## src/rtl/op_result_encoder.sv

```systemverilog
// ---------------------------------------------------------------------------
// op_result_encoder
//
// Return path of the decoded operation units. Each of the four op units
// (op0..op3) may hand over an 8-bit result at any time; the result is parked
// in a per-channel holding register. The holding registers are serialized
// onto a single VALID/READY output stream. CODE tells the consumer which op
// unit produced RESULT.
//
// Handshake: a result is transferred on every rising edge where VALID and
// READY are both high. While VALID is high and READY is low, VALID, CODE and
// RESULT are held stable and no new grant is made. A new grant may be made in
// the same cycle as a transfer, so the stream sustains one result per cycle.
//
// Parameters
//   WIDTH    data width of each op result and of RESULT
//   RR_MODE  1 = round-robin arbitration, 0 = fixed priority (op0 highest)
//
// Ports
//   CLK       in   rising-edge clock
//   RST       in   asynchronous, active-high reset
//   ENABLE    in   capture enable (draining continues while low)
//   REQ       in   per-channel capture request
//   R0..R3    in   results of op0..op3
//   BUSY      out  per-channel holding register occupied
//   VALID     out  RESULT/CODE valid
//   READY     in   downstream accept
//   CODE      out  index of the op that produced RESULT
//   RESULT    out  selected result
//   OVF       out  sticky: a request was dropped on a full channel
//   DONE_CNT  out  number of delivered results, wraps at 256
// ---------------------------------------------------------------------------
module op_result_encoder #(
    parameter int WIDTH   = 8,
    parameter bit RR_MODE = 1'b1
) (
    input  logic             CLK,
    input  logic             RST,
    input  logic             ENABLE,
    input  logic [3:0]       REQ,
    input  logic [WIDTH-1:0] R0,
    input  logic [WIDTH-1:0] R1,
    input  logic [WIDTH-1:0] R2,
    input  logic [WIDTH-1:0] R3,
    output logic [3:0]       BUSY,
    output logic             VALID,
    input  logic             READY,
    output logic [1:0]       CODE,
    output logic [WIDTH-1:0] RESULT,
    output logic             OVF,
    output logic [7:0]       DONE_CNT
);

    // Holding registers and output stage
    logic [WIDTH-1:0] data_q [4];
    logic [3:0]       pend_q, pend_d;
    logic [1:0]       ptr_q;
    logic             valid_q;
    logic [1:0]       code_q;
    logic [WIDTH-1:0] result_q;
    logic             ovf_q;
    logic [7:0]       done_q;

    // Arbitration / capture decode
    logic [WIDTH-1:0] r_in [4];
    logic             free;
    logic             gnt_any;
    logic [1:0]       gnt_idx;
    logic             found;
    logic [1:0]       idx;
    logic [3:0]       grant_vec;
    logic [3:0]       cap_req;
    logic [3:0]       accept;
    logic [3:0]       drop;

    always_comb begin
        r_in[0] = R0;
        r_in[1] = R1;
        r_in[2] = R2;
        r_in[3] = R3;
    end

    // The output register can take a new result when empty or draining now.
    assign free = ~valid_q | READY;

    always_comb begin
        found   = 1'b0;
        gnt_idx = 2'd0;
        idx     = 2'd0;
        if (RR_MODE) begin
            // Search starts just after the last winner; 2-bit add wraps mod 4.
            for (int k = 1; k <= 4; k++) begin
                idx = ptr_q + 2'(k);
                if (!found && pend_q[idx]) begin
                    found   = 1'b1;
                    gnt_idx = idx;
                end
            end
        end else begin
            for (int k = 0; k < 4; k++) begin
                if (!found && pend_q[k]) begin
                    found   = 1'b1;
                    gnt_idx = 2'(k);
                end
            end
        end
    end

    assign gnt_any   = free & found;
    assign grant_vec = gnt_any ? (4'b0001 << gnt_idx) : 4'b0000;

    // A full channel can still capture if its current entry leaves this cycle:
    // the old data goes out and the new data stays pending.
    assign cap_req = ENABLE ? REQ : 4'b0000;
    assign accept  = cap_req & (~pend_q | grant_vec);
    assign drop    = cap_req & ~accept;
    assign pend_d  = (pend_q & ~grant_vec) | accept;

    always_ff @(posedge CLK or posedge RST) begin
        if (RST) begin
            for (int i = 0; i < 4; i++) data_q[i] <= '0;
            pend_q   <= 4'b0000;
            ptr_q    <= 2'd3;
            valid_q  <= 1'b0;
            code_q   <= 2'd0;
            result_q <= '0;
            ovf_q    <= 1'b0;
            done_q   <= 8'd0;
        end else begin
            for (int i = 0; i < 4; i++) begin
                if (accept[i]) data_q[i] <= r_in[i];
            end
            pend_q <= pend_d;

            if (gnt_any) begin
                valid_q  <= 1'b1;
                code_q   <= gnt_idx;
                result_q <= data_q[gnt_idx];
                ptr_q    <= gnt_idx;
            end else if (READY) begin
                valid_q  <= 1'b0;
            end

            if (|drop) ovf_q <= 1'b1;

            if (valid_q && READY) done_q <= done_q + 8'd1;
        end
    end

    assign BUSY     = pend_q;
    assign VALID    = valid_q;
    assign CODE     = code_q;
    assign RESULT   = result_q;
    assign OVF      = ovf_q;
    assign DONE_CNT = done_q;

endmodule

```

## config.mk

```make
export PLATFORM = asap7
export DESIGN_NAME = op_result_encoder
export DESIGN_NICKNAME = d
export VERILOG_FILES = /design/src/rtl/op_result_encoder.sv
export SDC_FILE = /design/constraint.sdc
export NUM_CORES = 1
export LEC_CHECK = 0
export BUFFER_PORTS_ARGS = -buffer_cell BUFx4_ASAP7_75t_R
export CAP_MARGIN = 20
export CORE_MARGIN = 0.75
export CORE_UTILIZATION = 62
export CORNER = BC
export CTS_BUF_LIST = BUFx4_ASAP7_75t_R
export DETAILED_ROUTE_END_ITERATION = 8
export PLACE_DENSITY = 0.88
export SLEW_MARGIN = 10
export SYNTH_ARGS = -nofsm -noshare
export SYNTH_HDL_FRONTEND = slang
export SYNTH_SLANG_ARGS = --single-unit
```

## constraint.sdc

```tcl
# times in ps, capacitances in fF
create_clock -name CLK -period 350 [get_ports CLK]
set_input_delay 52.5 -clock CLK [delete_from_list [all_inputs] [get_ports CLK]]
set_output_delay 52.5 -clock CLK [all_outputs]
set_load 5 [all_outputs]
```

## asap7_excerpts/config.mk

```make
# Excerpt of asap7/config.mk
# The design's config.mk overrides what is set with ?=.
export DONT_USE_CELLS          = *x1p*_ASAP7* *xp*_ASAP7*
export DONT_USE_CELLS          += SDF* ICG*
export IO_PLACER_H             ?= M4
export IO_PLACER_V             ?= M5
export MIN_ROUTING_LAYER       ?= M2
export MIN_CLK_ROUTING_LAYER   ?= M4
export MAX_ROUTING_LAYER       ?= M7
```

## asap7_excerpts/tech.lef

```lef
# Excerpt of asap7/lef/asap7_tech_1x_201209.lef
LAYER M1
  TYPE ROUTING ;
  DIRECTION VERTICAL ;
  PITCH 0.036 ;
  WIDTH 0.018 ;
END M1
LAYER M2
  TYPE ROUTING ;
  DIRECTION HORIZONTAL ;
  WIDTH 0.018 ;
  PITCH 0.045 0.036 ;
END M2
LAYER M3
  TYPE ROUTING ;
  DIRECTION VERTICAL ;
  PITCH 0.036 ;
  WIDTH 0.018 ;
END M3
LAYER M4
  TYPE ROUTING ;
  DIRECTION HORIZONTAL ;
  PITCH 0.048 ;
  WIDTH 0.024 ;
END M4
LAYER M5
  TYPE ROUTING ;
  DIRECTION VERTICAL ;
  PITCH 0.048 ;
  WIDTH 0.024 ;
END M5
LAYER M6
  TYPE ROUTING ;
  DIRECTION HORIZONTAL ;
  PITCH 0.064 ;
  WIDTH 0.032 ;
END M6
LAYER M7
  TYPE ROUTING ;
  DIRECTION VERTICAL ;
  PITCH 0.064 ;
  WIDTH 0.032 ;
  TYPE ROUTING ;
  DIRECTION VERTICAL ;
END M7
# Excerpt of asap7/lef/asap7sc7p5t_28_R_1x_220121a.lef
SITE asap7sc7p5t
  CLASS CORE ;
  SIZE 0.054 BY 0.270 ;
END asap7sc7p5t
```

## asap7_excerpts/setRC.tcl

```tcl
# Excerpt of asap7/setRC.tcl
# kohm/um and fF/um, for estimates until the routed wires are extracted.
set_layer_rc -layer M2 -resistance 4.62311E-02 -capacitance 1.84542E-01
set_layer_rc -layer M3 -resistance 3.63251E-02 -capacitance 1.53955E-01
set_layer_rc -layer M4 -resistance 2.03083E-02 -capacitance 1.89434E-01
set_layer_rc -layer M5 -resistance 1.93005E-02 -capacitance 1.71593E-01
set_layer_rc -layer M6 -resistance 1.18619E-02 -capacitance 1.76146E-01
set_layer_rc -layer M7 -resistance 1.25311E-02 -capacitance 1.47030E-01
set_wire_rc -signal -resistance 3.23151E-02 -capacitance 1.73323E-01
set_wire_rc -clock -resistance 5.13971E-02 -capacitance 1.44549E-01
```

## asap7_excerpts/cells.lib

```liberty
/* Parts of the Liberty data used for synthesis and timing (excerpt, values as in the source).
   Cells: for some kinds of gate, the type with the most total area after synthesis of the first
   run. It also covers part of the worst setup path after layout of the first run. Delay tables are
   given for some arcs of that path. Further tables are examples, with their first few index points
   only. All files have the units and conditions of the first. Other cells, attributes and tables
   are omitted. */
/* asap7/lib/NLDM/asap7sc7p5t_AO_RVT_FF_nldm_211120.lib.gz */
library (asap7sc7p5t_AO_RVT_FF_nldm_211120) {
  delay_model : table_lookup;
  capacitive_load_unit (1,ff);
  leakage_power_unit : "1pW";
  time_unit : "1ps";
  voltage_unit : "1V";
  input_threshold_pct_fall : 50;
  input_threshold_pct_rise : 50;
  nom_temperature : 0;
  nom_voltage : 0.77;
  output_threshold_pct_fall : 50;
  output_threshold_pct_rise : 50;
  slew_lower_threshold_pct_fall : 10;
  slew_lower_threshold_pct_rise : 10;
  slew_upper_threshold_pct_fall : 90;
  slew_upper_threshold_pct_rise : 90;
  operating_conditions (PVT_0P77V_0C) {
    process : 1;
    temperature : 0;
    voltage : 0.77;
  }
  lu_table_template (delay_template_7x7_x1) {
    variable_1 : input_net_transition;
    variable_2 : total_output_net_capacitance;
  }
  cell (AO21x1_ASAP7_75t_R) {
    area : 0.08748;
    leakage_power () {
      value : 82.0151;
    }
    pin (Y) {
      direction : output;
      function : "(A1 * A2) + (B)";
    }
    pin (A1) {
      direction : input;
      capacitance : 0.620008;
    }
    pin (A2) {
      direction : input;
      capacitance : 0.634173;
    }
    pin (B) {
      direction : input;
      capacitance : 0.634463;
    }
  }
  cell (AO31x2_ASAP7_75t_R) {
    area : 0.23328;
    pin (Y) {
      direction : output;
      function : "(A1 * A2 * A3) + (B)";
      timing () {
        related_pin : "A3";
        timing_sense : positive_unate;
        timing_type : combinational;
        cell_fall (delay_template_7x7_x1) {
          index_1 ("5, 10, 20, 40, 80, 160, 320");
          index_2 ("1.44, 2.88, 5.76, 11.52, 23.04, 46.08, 92.16");
          values ( \
            "14.9524, 17.1917, 21.0061, 27.9706, 41.457, 68.2466, 121.713", \
            "16.173, 18.4038, 22.2253, 29.1949, 42.6792, 69.4644, 122.938", \
            "18.3768, 20.6179, 24.4408, 31.4144, 44.9017, 71.6796, 125.158", \
            "21.7364, 24.0486, 27.9154, 34.9989, 48.5021, 75.2921, 128.772", \
            "26.5473, 28.9709, 32.9976, 40.1357, 53.6993, 80.5706, 134.023", \
            "33.8718, 36.597, 40.786, 48.0378, 61.6414, 88.4704, 142.061", \
            "45.0556, 47.9832, 52.5556, 60.1321, 73.9091, 100.861, 154.456" \
          );
        }
      }
    }
    pin (A1) {
      direction : input;
      capacitance : 1.23661;
    }
    pin (A2) {
      direction : input;
      capacitance : 1.15767;
    }
    pin (A3) {
      direction : input;
      capacitance : 1.1476;
    }
    pin (B) {
      direction : input;
      capacitance : 0.995971;
    }
  }
}
/* asap7/lib/NLDM/asap7sc7p5t_OA_RVT_FF_nldm_211120.lib.gz */
library (asap7sc7p5t_OA_RVT_FF_nldm_211120) {
  cell (OA21x2_ASAP7_75t_R) {
    area : 0.10206;
    leakage_power () {
      value : 118.393;
    }
    pin (Y) {
      direction : output;
      function : "(A1 * B) + (A2 * B)";
    }
    pin (A1) {
      direction : input;
      capacitance : 0.618357;
    }
    pin (A2) {
      direction : input;
      capacitance : 0.64849;
    }
    pin (B) {
      direction : input;
      capacitance : 0.636321;
    }
  }
}
/* asap7/lib/NLDM/asap7sc7p5t_SIMPLE_RVT_FF_nldm_211120.lib.gz */
library (asap7sc7p5t_SIMPLE_RVT_FF_nldm_250407) {
  lu_table_template (delay_template_7x7) {
    variable_1 : input_net_transition;
    variable_2 : total_output_net_capacitance;
  }
  cell (NAND2x1_ASAP7_75t_R) {
    area : 0.08748;
    pin (Y) {
      direction : output;
      function : "(!A) + (!B)";
      timing () {
        related_pin : "A";
        timing_sense : negative_unate;
        timing_type : combinational;
        cell_rise (delay_template_7x7) {
          index_1 ("5, 10, 20, 40, 80, 160, 320");
          index_2 ("0.72, 1.44, 2.88, 5.76, 11.52, 23.04, 46.08");
          values ( \
            "7.75494, 9.7572, 13.6493, 21.2951, 36.4812, 66.7706, 127.311", \
            "9.39398, 11.4082, 15.3268, 23.0008, 38.2052, 68.507, 129.047", \
            "12.2943, 14.6909, 18.764, 26.4519, 41.6977, 72.0438, 132.584", \
            "16.4925, 19.5726, 24.8797, 33.49, 48.736, 79.0879, 139.679", \
            "22.6271, 26.6672, 33.6571, 44.9163, 62.784, 93.2773, 153.858", \
            "31.9254, 37.2873, 46.4897, 61.2265, 84.8613, 121.191, 182.38", \
            "47.13, 54.009, 65.6682, 85.2453, 116.418, 164.373, 238.201" \
          );
        }
      }
    }
    pin (A) {
      direction : input;
      capacitance : 1.07898;
    }
    pin (B) {
      direction : input;
      capacitance : 1.08055;
    }
  }
}
/* asap7/lib/NLDM/asap7sc7p5t_SEQ_RVT_FF_nldm_220123.lib */
library (asap7sc7p5t_SEQ_RVT_FF_nldm_220123) {
  power_lut_template (passive_power_template_7x1) {
    variable_1 : input_transition_time;
  }
  cell (DFFASRHQNx1_ASAP7_75t_R) {
    area : 0.37908;
    leakage_power () {
      value : 190.671;
    }
    pin (QN) {
      direction : output;
      function : "IQN";
    }
    pin (CLK) {
      direction : input;
      capacitance : 0.503152;
      internal_power () {
        when : "(!D * !RESETN * !SETN * !QN)";
        rise_power (passive_power_template_7x1) {
          index_1 ("5, 10");
          values ( \
            "0.3345, 0.32966" \
          );
        }
      }
    }
    pin (D) {
      direction : input;
      capacitance : 0.623429;
    }
    pin (RESETN) {
      direction : input;
      capacitance : 0.802909;
    }
    pin (SETN) {
      direction : input;
      capacitance : 1.16446;
    }
    ff (IQN,IQNN) {
      clear : "!SETN";
      clocked_on : "CLK";
      next_state : "!D";
      preset : "!RESETN";
    }
  }
}
```

### Word-level counts from Yosys, hierarchy flattened

Cells that the tools add are included.

* register bits after elaboration: 58
* input bits: 40
* output and inout bits: 24
* word-level logic and storage cells: 65

* $add $sub $neg: 4
* magnitude comparators: 5
* shifts and indexed selects: 1
* multiplexer cells: 23
* bitwise logic cells: 12
* reduce and logical (&&, ||, !) cells: 9

Operators with widths (number)
* 8-bit binary-select mux with 2-bit select: 1
* 8-bit 2-to-1 mux: 2
* 4-bit bitwise AND: 3
* 2-bit by 3-bit less-than comparator with 1-bit output (second input constant): 4
* 4-bit NOT: 3
* 1-bit 2-to-1 mux: 10
* 8-bit by 1-bit adder with 8-bit output (second input constant): 1
* 1-bit binary-select mux with 2-bit select: 4
* 2-bit 2-to-1 mux: 4
* 4-bit 2-to-1 mux: 2
* 4-bit OR: 2
* 2-bit adder (second input constant): 2
* 1-bit logical AND: 4
* 4-bit OR reduction: 1
* 1-bit by 2-bit << shifter with 4-bit output (first input constant): 1
* 3-bit greater-or-equal comparator (second input constant): 1
* 1-bit logical NOT: 3
* 2-bit NOT with 3-bit output: 1
* 2-bit by 1-bit adder with 2-bit output (second input constant): 1
* 2-bit nonzero test: 1
* 1-bit bitwise AND: 1
* 1-bit NOT: 1
* 1-bit OR: 1

### Depth between registers and ports, before layout

Gate-level depths: netlist of the first run.

* word-level depth: 20
* depth in mapped cells: 8
* depth with buffers taken out: 6

### Least setup slack after synthesis of the first run

No wires, ideal clock.

* kind: register -> register
* start: register pend_q[1], in the netlist BUSY[1]
* end: register ovf_q, in the netlist OVF
* setup time: 14.8 ps
* arrival: 208.4 ps
* required time: 335.2 ps
* setup slack: 126.8 ps
* cell stages (with the launch flop): 9
* buffers on the path: 2
* period minus slack after synthesis: 223.2 ps
* path through: DFFASRHQNx1 INVx2 OA211x2 AO221x1 BUFx6f AO31x2 BUFx2 OA222x2 NAND2x2

* word-level cells in the longest chain between the ends: 19

Ends and longest elaborated chain
* start: declaration: line 56 `logic [3:0] pend_q, pend_d;`
* start signal: assignment: line 133 `pend_q <= pend_d;`
* 1-bit binary-select mux with 2-bit select: line 94 `if (!found && pend_q[idx]) begin`
* 1-bit 2-to-1 mux (not written as such): line 94
* 1-bit 2-to-1 mux: line 94
* 1-bit logical NOT: line 94
* 1-bit logical AND: line 94
* 1-bit 2-to-1 mux: line 94
* 1-bit logical NOT: line 94
* 1-bit logical AND: line 94
* (+3 left out)
* 2-bit 2-to-1 mux / 1-bit 2-to-1 mux (equally long branches): line 94
* 1-bit by 2-bit << shifter with 4-bit output / 1-bit bitwise AND (equally long branches): line 110, 109
* 4-bit 2-to-1 mux: line 110 `assign grant_vec = gnt_any ? (4'b0001 << gnt_idx) : 4'b0000;`
* 4-bit OR *: line 115 `assign accept = cap_req & (~pend_q | grant_vec);`
* 4-bit bitwise AND *: line 115
* 4-bit NOT *: line 116 `assign drop = cap_req & ~accept;`
* 4-bit bitwise AND *: line 116
* 4-bit OR reduction *: line 144 `if (|drop) ovf_q <= 1'b1;`
* end signal: assignment: line 127 `ovf_q <= 1'b0;`
* end signal: assignment: line 144
* end: declaration: line 61 `logic ovf_q;`

Every way passes the cells marked *; elsewhere a longest branch is shown, timed or not. The select of a mux whose other input is x is not followed.
A chain may end at the register's enable or synchronous reset.

### Worst setup path in the final report of the first run

* start: register pend_q[3], in the netlist BUSY[3]
* end: register data_q[18] in the netlist's numbering

* word-level cells in the longest chain between the ends: 16

Ends and longest elaborated chain
* 1-bit binary-select mux with 2-bit select: line 94
* 1-bit 2-to-1 mux (not written as such): line 94
* 1-bit 2-to-1 mux: line 94
* 1-bit logical NOT: line 94
* 1-bit logical AND: line 94
* 1-bit 2-to-1 mux: line 94
* 1-bit logical NOT: line 94
* 1-bit logical AND: line 94
* 1-bit 2-to-1 mux: line 94
* 1-bit logical NOT: line 94
* 1-bit logical AND: line 94
* 2-bit 2-to-1 mux / 1-bit 2-to-1 mux (equally long branches): line 94
* 1-bit by 2-bit << shifter with 4-bit output / 1-bit bitwise AND (equally long branches): line 110, 109
* 4-bit 2-to-1 mux *: line 110
* 4-bit OR *: line 115
* 4-bit bitwise AND *: line 115
* end signal: indexed assignment: line 131 `if (accept[i]) data_q[i] <= r_in[i];`
* end: declaration: line 55 `logic [WIDTH-1:0] data_q [4];`

Marks and branches as above.

### Cells and area after synthesis of the first run, for the excerpt's cell types

Instances and area
* DFFASRHQNx1: number 58, total area 21.987 um2
* AO21x1: number 35, total area 3.062 um2
* OA21x2: number 26, total area 2.654 um2
* NAND2x1: number 23, total area 2.012 um2
* AO31x2: number 2, total area 0.467 um2
* types not in the excerpt (28): number 155, total area 14.245 um2
* all cells: number 299, total area 44.425 um2

### Slew, load and delay along the final worst setup path of the first run

With extracted wires. A load is pins plus wire; the timer also models wire resistance, so a delay can differ from the table's value at that load.

* kind: register -> register
* launch clock arrival: 44.9 ps

Arcs
* DFFASRHQNx1: timing arc CLK to QN, edge in and out rise to fall, wire delay to the input 0.0 ps, input transition 14.6 ps, load 3.78 fF, arc delay 52.5 ps
* INVx3: timing arc A to Y, edge in and out fall to rise, wire delay to the input 0.1 ps, input transition 32.2 ps, load 3.59 fF, arc delay 12.3 ps
* AO221x1: timing arc A1 to Y, edge in and out rise to rise, wire delay to the input 0.4 ps, input transition 15.5 ps, load 14.83 fF, arc delay 60.1 ps
* NAND3x2: timing arc B to Y, edge in and out rise to fall, wire delay to the input 3.7 ps, input transition 97.2 ps, load 12.77 fF, arc delay 31.2 ps
* AO31x2: timing arc A3 to Y, edge in and out fall to fall, wire delay to the input 0.8 ps, input transition 47.4 ps, load 9.35 fF, arc delay 32.4 ps
* NAND2x1: timing arc A to Y, edge in and out fall to rise, wire delay to the input 1.6 ps, input transition 28.9 ps, load 6.07 fF, arc delay 30.0 ps
* OA21x2: timing arc A2 to Y, edge in and out rise to rise, wire delay to the input 1.2 ps, input transition 44.8 ps, load 0.80 fF, arc delay 22.5 ps

* arrival: 293.7 ps
* required time: 381.5 ps
* setup slack: 87.7 ps

==> load_flow_metrics.sql, run 1 <==
INSERT INTO impl_metrics (metric_group, metric, value, unit) VALUES
('run_status', 'outcome', 'complete, no violations', ''),
('power', 'totalPowerFinal', '1.50', 'mW'),
('drt', 'route.detailed.wl_per_inst', '1.66', 'microns'),
('drt', 'wl_on_m2', '275', 'microns'),
('drt', 'first_iter_violations', '79', ''),
('drt', 'm3_length', '404', 'microns'),
('synth', 'ys_warn_count', '1', ''),
('synth', 'ys_seq_elements', '58', ''),
('drt', 'dr_wl_m4', '91', 'microns'),
('synth', 'cell_types_with_the_largest_area_share_after_synthesis', 'DFFASRHQNx1 (49%), AO21x1 (6.9%), OA21x2 (6.0%)', ''),
('min_path', 'worst_hold_path_type', 'in2reg', ''),
('drt', 'firstDrtPassIters', '4', ''),
('power', 'clock_power_share', '10.3', '%'),
('layout', 'post_route_cells_drive_above_1_share', '35.1', '%'),
('setup_path', 'path_class', 'reg2reg', ''),
('die', 'starting_utilization_of_the_core_area', '63.0', '%'),
('sta', 'final.setup_skew', '2.84', 'ps'),
('setup_path', 'timing.critical_path.fanout_max', '18', ''),
('min_path', 'whs_endpoint', 'data_q[3]', ''),
('cts', 'cts_tree', 'done', ''),
('cts', 'cts-root-buf', 'BUFx4', ''),
('job', 'maxCapViolations', '0', ''),
('setup_path', 'crit_path_arrival_time', '294', 'ps'),
('cts', 'worst_skew_pair.late_latency', '45', 'ps'),
('layout', 'final_net_count', '458', ''),
('global_route', 'grt_start_max_net_pins', '30', ''),
('cts', 'maximum_level_of_the_cts_h_tree', '3', ''),
('drt', 'routed_wl', '803', 'microns'),
('power', 'power_switching_share', '39.2', '%'),
('placed_design', 'buffer_ports.inserted', '63', ''),
('placed_design', 'dp.final_hpwl', '646', 'microns'),
('synth', 'yosys.cell_types.count', '33', ''),
('setup_path', 'crit_path_start_kind', 'flop', ''),
('synth', 'syn_area_per_cell', '0.149', 'sq um'),
('cts', 'post_cts_hold_buffer_count', '0', ''),
('die', 'design.core.area', '70.5', 'sq um'),
('sta', 'max_freq', '3810', 'MHz'),
('setup_path', 'reg2reg_slack', '88', 'ps'),
('cts', 'cts.repair.resized', '0', ''),
('min_path', 'whs_path_cells', '2', ''),
('cts', 'clock_path_buffers', '2', ''),
('cts', 'post-cts-setup-buffer-count', '0', ''),
('cts', 'cts_inserted_buffers', '9', ''),
('layout', 'most_used_cells_in_the_layout_excluding_fill_and_tap_cells', 'BUFx4 (72), DFFASRHQNx1 (58), TIEHIx1 (58), INVx1 (50), AO21x1 (35)', ''),
('global_route', 'number_of_global_route_vias_before_repair', '3040', ''),
('die', 'num_rows', '31', ''),
('setup_path', 'worstPathRequired', '381', 'ps'),
('sta', 'transition_time_at_the_pin_with_the_least_slew_margin', '108', 'ps'),
('layout', 'layout-area-overhead-vs-synth', '24.6', '%'),
('power', 'internal_dissipation', '0.914', 'mW'),
('layout', 'layout.cells.most_common', 'BUFx4', ''),
('power', 'peakVddDrop', '0.00575', 'V'),
('sta', 'min_period', '262', 'ps'),
('synth', 'yosysTopAreaCellShare', '49.5', '%'),
('sta', 'final_tns_setup', '0', 'ps'),
('setup_path', 'rr_endpoint', 'data_q[18]', ''),
('die', 'die_x', '9.96', 'microns'),
('drt', 'route.detailed.drc', '0', ''),
('global_route', 'globalRouteOverflowTotal', '0', ''),
('die', 'die_h', '9.96', 'microns'),
('cts', 'numClockSinks', '58', ''),
('power', 'power_density', '27200', 'nW/um^2'),
('power', 'power_frac_comb', '54.1', '%'),
('layout', 'antennaDiodeCount', '0', ''),
('die', 'top_level_ports', '64', ''),
('sta', 'timing.final.max_slew_violations', '0', ''),
('synth', 'syn_inst', '299', ''),
('power', 'p_switching', '0.589', 'mW'),
('drt', 'viasPerCell', '6.44', ''),
('sta', 'final-hold-violation-count', '0', ''),
('cts', 'clock_pin_slew_on_the_worst_setup_and_hold_paths', '15', 'ps');
[critical path, stage by stage (launching register included)]
cell and delay, ps:
DFFASRHQNx1 53, INVx3 12, AO221x1 60, NAND3x2 31, AO31x2 32, NAND2x1 30
OA21x2 22
[state kept, by name, indices dropped and copies added (netlist names)]
name,count
BUSY,4
CODE,2
DONE_CNT,8
OVF,1
RESULT,8
VALID,1
data_q,32
ptr_q,2
[synth_stat cells]
master / instances
INVx1: 50
AOI21x1: 10
AO21x1: 35
OR4x1: 2
BUFx6f: 3
NAND3x2: 1
NAND2x1: 23
AO31x2: 2
AO21x2: 1
AOI221x1: 1
BUFx3: 2
NOR2x1: 2
BUFx2: 10
AND4x2: 1
AO221x1: 10
OAI21x1: 1
OR2x2: 2
XNOR2x2: 6
DFFASRHQNx1: 58
OA211x2: 9
OR3x1: 3
AND4x1: 8
AND2x2: 6
AO22x1: 2
AND3x1: 10
OA22x2: 9
TIEHIx1: 1
OAI22x1: 1
NAND2x2: 1
OA222x2: 1
INVx3: 1
OA21x2: 26
INVx2: 1
[power groups by stage]
| stage | logic [mW] | registers [mW] | clock network (mW) |
|---|---|---|---|
| finish | 0.813 | 0.536 | 0.155 |
| global route | 0.847 | 0.542 | 0.164 |
| CTS | 0.811 | 0.535 | 0.155 |
| detailed placement | 0.809 | 0.542 | 0 |
| global placement | 0.797 | 0.541 | 0 |
| floorplan | 0.712 | 0.524 | 0 |
[logic make-up (layout without fill, tap and decap cells)]
kind of cell              Yosys count  in the layout  share of synthesized area, %
buffers and inverters              67            133                          8.24
other                               1             58                        0.0985
xor gates and xnor gates            6              6                          2.17
and+or+nand+nor                    59             59                          12.6
DFF                                58             58                          49.5
AOI/OAI and AO/OA                 108            108                          27.4
[metal layers]
layer  part of all wire (%)  track usage (%)
M3                       50             21.1
M7                        0                0
M4                       11             3.00
M5                      3.9             4.46
M2                       34             24.7
M6                        0                0
[worst max-delay path by stage]
| stage | start | endpoint | slack, ps | cells past startpoint |
|---|---|---|---|---|
| finish | BUSY[3] | data_q[18] | 88 | 6 |
| global route | ptr_q[1] | data_q[30] | 79 | 6 |
| CTS | BUSY[3] | data_q[28] | 93 | 6 |
| detailed placement | BUSY[3] | data_q[25] | 96 | 6 |
| global placement | BUSY[3] | data_q[23] | 101 | 6 |
| floorplan | BUSY[1] | OVF | 127 | 8 |
[stage by stage]
step | instances | setup WS [ps] | area (sq um)
3_5_place_dp | 469 | 96.0 | 54.1
6_report | 484 | 87.7 | 55.3
3_3_place_gp | 469 | 101 | 54.1
2_1_floorplan | 356 | 127 | 46.9
4_1_cts | 484 | 92.8 | 55.3
5_1_grt | 484 | 78.5 | 55.3
[final cells by class]
class                   instances  share of cell area (%)
tie cells                      58                    4.58
well taps                      62                    3.27
clock inverters                 6                   0.632
repair buffers                 66                    12.1
clock buffers                   9                    1.66
multi-input cells             173                    33.9
flip-flops and latches         58                    39.7
inverters                      52                    4.19
Power figures use the tool's default switching activity.
==> run 2: changes to the inputs <==
--- a/config.mk
+++ b/config.mk
@@ -8,11 +8,11 @@
 export BUFFER_PORTS_ARGS = -buffer_cell BUFx4_ASAP7_75t_R
 export CAP_MARGIN = 20
 export CORE_MARGIN = 0.75
-export CORE_UTILIZATION = 62
+export CORE_UTILIZATION = 52
 export CORNER = BC
 export CTS_BUF_LIST = BUFx4_ASAP7_75t_R
 export DETAILED_ROUTE_END_ITERATION = 8
-export PLACE_DENSITY = 0.88
+export PLACE_DENSITY = 0.79
 export SLEW_MARGIN = 10
 export SYNTH_ARGS = -nofsm -noshare
 export SYNTH_HDL_FRONTEND = slang
==> constraint.sdc (replaced) <==
# times in ps, capacitances in fF
create_clock -name CLK -period 240 [get_ports CLK]
set_input_delay 36 -clock CLK [delete_from_list [all_inputs] [get_ports CLK]]
set_output_delay 36 -clock CLK [all_outputs]
set_load 5 [all_outputs]
==> run 2 against run 1 <==
Effect of this change: utilization shrank 12 points; critical endpoint is now data_q[7]; register-to-register slack lost 73 ps; critical path depth is the same; clock-buffer cell count grew 3; fmax grew 16%; sequential share of layout area shrank 0.80 points.
==> load_flow_metrics.sql, run 2 (synthesis gave the netlist of run 1 again) <==
INSERT INTO impl_metrics (metric_group, metric, value, unit) VALUES
('run_status', 'outcome', 'complete, no violations', ''),
('sta', 'final.setup_skew', '3.12', 'ps'),
('drt', 'routed-via-count', '3180', ''),
('setup_path', 'critPathBufInv', '1', ''),
('sta', 'timing.final.max_slew_violations', '0', ''),
('layout', 'layout.cells.most_common', 'BUFx4', ''),
('cts', 'clock_path_buffers', '2', ''),
('global_route', 'grt_start_max_net_pins', '24', ''),
('setup_path', 'setup.worst_path.end_class', 'flop', ''),
('die', 'num_rows', '34', ''),
('global_route', 'grt_first_pass_wirelength', '1.36', 'mm'),
('sta', 'final-hold-violation-count', '0', ''),
('layout', 'flip_flop_count_of_the_largest_register_all_copies_and_words_added', '32', ''),
('sta', 'final_tns_setup', '0', 'ps'),
('layout', 'most_used_cells_in_the_layout_excluding_fill_and_tap_cells', 'BUFx4 (75), DFFASRHQNx1 (58), TIEHIx1 (58), INVx1 (50), AO21x1 (35)', ''),
('cts', 'cts-root-buf', 'BUFx4', ''),
('setup_path', 'worst_path_largest_cell_delay', '54', 'ps'),
('die', 'design.core.area', '84.8', 'sq um'),
('cts', 'cts_tree', 'done', ''),
('cts', 'worst_skew_pair.late_latency', '45', 'ps'),
('drt', 'route.detailed.wl_per_inst', '1.64', 'microns'),
('drt', 'routed_wl', '818', 'microns'),
('cts', 'clock_pin_slew_on_the_worst_setup_and_hold_paths', '15', 'ps'),
('setup_path', 'worstPathRequired', '281', 'ps'),
('die', 'top_level_ports', '64', ''),
('drt', 'firstDrtPassIters', '4', ''),
('layout', 'layout-area-overhead-vs-synth', '27.1', '%'),
('die', 'die_h', '10.7', 'microns'),
('global_route', 'number_of_global_route_vias_before_repair', '2987', ''),
('placed_design', 'dp.final_hpwl', '644', 'microns'),
('drt', 'detail-route-antenna-nets', '0', ''),
('cts', 'cts_inserted_buffers', '9', ''),
('cts', 'post-cts-setup-buffer-count', '0', ''),
('sta', 'grt_setup_unrepaired', 'no', ''),
('min_path', 'worst_hold_path_type', 'in2reg', ''),
('layout', 'fill_count', '456', ''),
('layout', 'post_route_cells_drive_above_1_share', '36.4', '%'),
('setup_path', 'cp_slowest_cell', 'DFFASRHQNx1', ''),
('drt', 'route.detailed.drc', '0', ''),
('drt', 'first_iter_violations', '77', ''),
('sta', 'max_freq', '4440', 'MHz'),
('sta', 'relSlewSlack', '65.0', '%'),
('die', 'starting_utilization_of_the_core_area', '52.4', '%'),
('placed_design', 'buffer_ports.inserted', '63', ''),
('die', 'die_x', '10.7', 'microns'),
('sta', 'transition_time_at_the_pin_with_the_least_slew_margin', '112', 'ps'),
('sta', 'setup_viol_count_final', '0', ''),
('drt', 'viasPerCell', '6.37', ''),
('global_route', 'grt_use_total', '9.34', '%'),
('layout', 'largest_register', 'data_q', ''),
('power', 'totalPowerFinal', '2.27', 'mW'),
('job', 'maxCapViolations', '0', ''),
('setup_path', 'rr_endpoint', 'data_q[7]', ''),
('placed_design', 'final_estimated_routing_congestion_in_global_placement', '0.593', ''),
('setup_path', 'reg2reg_from', 'BUSY[3]', ''),
('die', 'die-area', '115', 'sq um'),
('power', 'power_density', '40200', 'nW/um^2'),
('setup_path', 'ff2ff_path_depth', '6', ''),
('cts', 'post_cts_hold_buffer_count', '0', ''),
('layout', 'final_net_count', '466', ''),
('global_route', 'globalRouteOverflowTotal', '0', ''),
('min_path', 'holdCritStartpoint', 'R3[5]', ''),
('min_path', 'whs_path_cells', '2', ''),
('power', 'p_leak', '27.5', 'nW'),
('sta', 'min_period', '225', 'ps'),
('setup_path', 'crit_path_start_kind', 'flop', ''),
('cts', 'numClockSinks', '58', ''),
('cts', 'cts.repair.resized', '0', ''),
('layout', 'antennaDiodeCount', '0', ''),
('cts', 'maximum_level_of_the_cts_h_tree', '3', ''),
('power', 'peakVddDrop', '0.0103', 'V'),
('min_path', 'whs_endpoint', 'data_q[5]', ''),
('setup_path', 'reg2reg_slack', '15', 'ps'),
('setup_path', 'path_class', 'reg2reg', ''),
('setup_path', 'timing.critical_path.max_delay_family', 'compound AO/OA/AOI/OAI gates', ''),
('setup_path', 'crit_path_cell_trace', 'INVx3 > AO221x1 > AND4x2 > AO21x2 > NAND2x1 > OA21x2', ''),
('setup_path', 'timing.critical_path.fanout_max', '11', ''),
('setup_path', 'crit_path_arrival_time', '266', 'ps'),
('sta', 'post-route-period-util', '93.9', '%');
-- run 2: cell count changes in the layout (fill, tap and decap cells not counted), sizes merged --
cell and change:
INV -2, BUF +11
-- run 2: report_power, final --
group | internal (mW) | switching (mW)
Clock | 0.124 | 0.129
Sequential | 0.637 | 0.138
Combinational | 0.637 | 0.604
-- run 2: final cells by class --
cell class	count	area, sq um	area share (%)
Tie cell	58	2.54	4.49
Clock inverter	4	0.248	0.439
Tap cell	68	1.98	3.51
Sequential cell	58	22.0	38.9
Clock buffer	12	1.22	2.17
Multi-Input combinational cell	173	18.7	33.2
Timing Repair Buffer	74	7.45	13.2
Inverter	52	2.32	4.10
-- run 2: per-layer routing --
metal | GRT usage, % | vias to the layer above | routed length (microns)
M7 | 0 | - | 0
M6 | 0 | 0 | 0
M4 | 2.40 | 48 | 83
M3 | 18.9 | 231 | 409
M5 | 2.84 | 0 | 33
M2 | 21.8 | 1682 | 291
M1 | - | 1219 | -
-- run 2: worst max path at each step --
stage / endpoint / start / depth (start not counted)
after floorplan: OVF / BUSY[1] / 8
after global placement: data_q[3] / BUSY[3] / 6
after detailed placement: data_q[3] / BUSY[3] / 6
after CTS: data_q[3] / BUSY[3] / 6
after global routing: data_q[7] / BUSY[3] / 6
final: data_q[7] / BUSY[3] / 6
-- run 2: per-stage QoR --
stage	instance area (sq um)	instances	util [%]	worst slack (ps)	hold slack [ps]
after global placement	55.0	483	64.9	21.0	39.5
final	56.5	499	66.6	14.6	9.51
after global routing	56.5	499	66.6	7.14	7.23
after detailed placement	55.0	483	64.9	18.9	40.0
after CTS	56.5	499	66.6	15.7	9.12
after floorplan	46.9	356	-	16.8	37.5
==> run 3: changes to the inputs <==
--- a/config.mk
+++ b/config.mk
@@ -13,6 +13,7 @@
 export CTS_BUF_LIST = BUFx4_ASAP7_75t_R
 export DETAILED_ROUTE_END_ITERATION = 8
 export PLACE_DENSITY = 0.79
+export RECOVER_POWER = 100
 export SLEW_MARGIN = 10
 export SYNTH_ARGS = -nofsm -noshare
 export SYNTH_HDL_FRONTEND = slang
==> run 3 against run 2 <==
Effect of this change: die area did not move; first-iteration DRC count fell by 14%; combinational power barely moved; non-clock buffer count stayed put; register-to-register slack worse by 3 ps; utilization decreased by 0.052 points; clock-buffer cell count did not move; clock power about the same; worst setup slack lost 3.3 ps; design area about the same; sequential share of layout area about the same; largest cell class unchanged.
==> load_flow_metrics.sql, run 3 (synthesis gave the netlist of run 1 again) <==
INSERT INTO impl_metrics (metric_group, metric, value, unit) VALUES
('power', 'peakVddDrop', '0.0104', 'V'),
('layout', 'antennaDiodeCount', '0', ''),
('cts', 'clock_path_buffers', '2', ''),
('drt', 'routed_wl', '818', 'microns'),
('setup_path', 'worstPathRequired', '269', 'ps'),
('power', 'power.share.sequential', '34.2', '%'),
('global_route', 'number_of_global_route_vias_before_repair', '2987', ''),
('placed_design', 'placed_area', '55.0', 'sq um'),
('cts', 'clock_pin_slew_on_the_worst_setup_and_hold_paths', '15', 'ps'),
('global_route', 'grt_use_total', '9.34', '%'),
('global_route', 'globalRouteOverflowTotal', '0', ''),
('layout', 'most_used_cells_in_the_layout_excluding_fill_and_tap_cells', 'BUFx4 (75), DFFASRHQNx1 (58), TIEHIx1 (58), INVx1 (50), AO21x1 (35)', ''),
('power', 'power_frac_comb', '54.6', '%'),
('die', 'die_h', '10.7', 'microns'),
('power', 'internal_dissipation', '1.40', 'mW'),
('power', 'power_switching_share', '38.4', '%'),
('sta', 'relSlewSlack', '65.6', '%'),
('sta', 'post-route-period-util', '95.3', '%'),
('layout', 'layout.cells.most_common', 'BUFx4', ''),
('sta', 'final_tns_setup', '0', 'ps'),
('run_status', 'outcome', 'complete, no violations', ''),
('drt', 'first_iter_violations', '66', ''),
('cts', 'post_cts_hold_buffer_count', '0', ''),
('sta', 'final_worst_path_setup_slack', '11.3', 'ps'),
('drt', 'viasPerCell', '6.35', ''),
('setup_path', 'crit_path_arrival_time', '258', 'ps'),
('drt', 'firstDrtPassIters', '4', ''),
('layout', 'post_route_cells_drive_above_1_share', '36.4', '%'),
('placed_design', 'dp.final_hpwl', '644', 'microns'),
('setup_path', 'path_class', 'reg2reg', ''),
('drt', 'detail-route-antenna-nets', '0', ''),
('cts', 'maximum_level_of_the_cts_h_tree', '3', ''),
('sta', 'min_period', '229', 'ps'),
('cts', 'numClockSinks', '58', ''),
('die', 'die_x', '10.7', 'microns'),
('power', 'clock_power_share', '11.2', '%'),
('setup_path', 'setup.worst_path.end_class', 'flop', ''),
('setup_path', 'reg2reg_slack', '11', 'ps'),
('sta', 'setup_viol_count_final', '0', ''),
('die', 'starting_utilization_of_the_core_area', '52.4', '%'),
('placed_design', 'final_estimated_routing_congestion_in_global_placement', '0.593', ''),
('die', 'top_level_ports', '64', ''),
('layout', 'layout-area-overhead-vs-synth', '27.0', '%'),
('drt', 'routed-via-count', '3169', ''),
('drt', 'route.detailed.drc', '0', ''),
('cts', 'cts.repair.resized', '0', ''),
('job', 'maxCapViolations', '0', ''),
('layout', 'post-route-cell-area', '56.4', 'sq um'),
('global_route', 'grt_start_max_net_pins', '24', ''),
('placed_design', 'placement.setup.worst_slack', '18.9', 'ps'),
('power', 'p_leak', '27.4', 'nW'),
('die', 'die-area', '115', 'sq um'),
('sta', 'grt_setup_unrepaired', 'no', ''),
('die', 'design.core.area', '84.8', 'sq um'),
('power', 'p_switching', '0.871', 'mW'),
('setup_path', 'crit_path_start_kind', 'flop', ''),
('sta', 'final-hold-violation-count', '0', ''),
('placed_design', 'buffer_ports.inserted', '63', ''),
('global_route', 'grt_first_pass_wirelength', '1.36', 'mm'),
('layout', 'flip_flop_count_of_the_largest_register_all_copies_and_words_added', '32', ''),
('layout', 'final_net_count', '466', ''),
('cts', 'cts-root-buf', 'BUFx4', ''),
('sta', 'timing.final.max_slew_violations', '0', ''),
('sta', 'transition_time_at_the_pin_with_the_least_slew_margin', '110', 'ps'),
('cts', 'worst_skew_pair.late_latency', '45', 'ps'),
('min_path', 'worst_hold_path_type', 'in2reg', ''),
('cts', 'post-cts-setup-buffer-count', '0', ''),
('sta', 'final.setup_skew', '3.06', 'ps'),
('layout', 'largest_register', 'data_q', ''),
('setup_path', 'timing.critical_path.fanout_max', '9', ''),
('drt', 'route.detailed.wl_per_inst', '1.64', 'microns'),
('power', 'power_density', '40200', 'nW/um^2'),
('cts', 'cts_tree', 'done', ''),
('cts', 'cts_inserted_buffers', '9', ''),
('power', 'totalPowerFinal', '2.27', 'mW'),
('die', 'num_rows', '34', ''),
('sta', 'max_freq', '4370', 'MHz');
-- run 3: cell count changes in the layout (fill, tap and decap cells not counted) --
cell	previous run	this run
BUFx2	0	3
BUFx3	10	7
-- run 3: path summary, 6_finish.rpt --
check,from,to,cells after the start
worst max-delay path,ptr_q[1],RESULT[5],7
max in group asynchronous,RST,data_q[7],3
worst min register to register,RESULT[7],RESULT[7],1
worst max register to register,ptr_q[1],RESULT[5],7
min in group asynchronous,RST,CODE[0],2
worst min-delay path,R1[7],data_q[23],2
-- run 3: power groups by stage --
stage	Combinational, mW	Clock, mW	Sequential, mW
finish	1.24	0.254	0.776
global route	1.29	0.266	0.788
CTS	1.24	0.254	0.776
detailed placement	1.23	0	0.786
global placement	1.22	0	0.783
floorplan	1.04	0	0.764
-- run 3: per-layer routing --
metal / wire, microns / track usage, %
M2: 290 / 21.8
M5: 33 / 2.84
M3: 410 / 18.9
M6: 0 / 0
M7: 0 / 0
M4: 83 / 2.40
-- run 3: worst max-delay path: stages, from the launching register on --
cell and delay (ps):
DFFASRHQNx1 51, INVx1 19, AO22x1 23, AOI221x1 27
BUFx2 30, AO221x1 25, OA211x2 27, AOI21x1 9
-- run 3: per-stage QoR --
stage / hold slack, ps / cells / utilization, %
6_report: 9.53 / 499 / 66.6
3_3_place_gp: 39.5 / 483 / 64.9
4_1_cts: 9.12 / 499 / 66.6
3_5_place_dp: 40.0 / 483 / 64.9
2_1_floorplan: 37.5 / 356 / -
5_1_grt: 7.23 / 499 / 66.6
-- run 3: layout make-up --
cell class / instances / area [sq um]
clock buffers: 12 / 1.22
clock inverters: 4 / 0.248
fillers: 459 / 28.3
inverters: 52 / 2.32
multi-input cells: 173 / 18.7
flip-flops and latches: 58 / 22.0
well taps: 68 / 1.98
tie cells: 58 / 2.54
repair buffers: 74 / 7.41
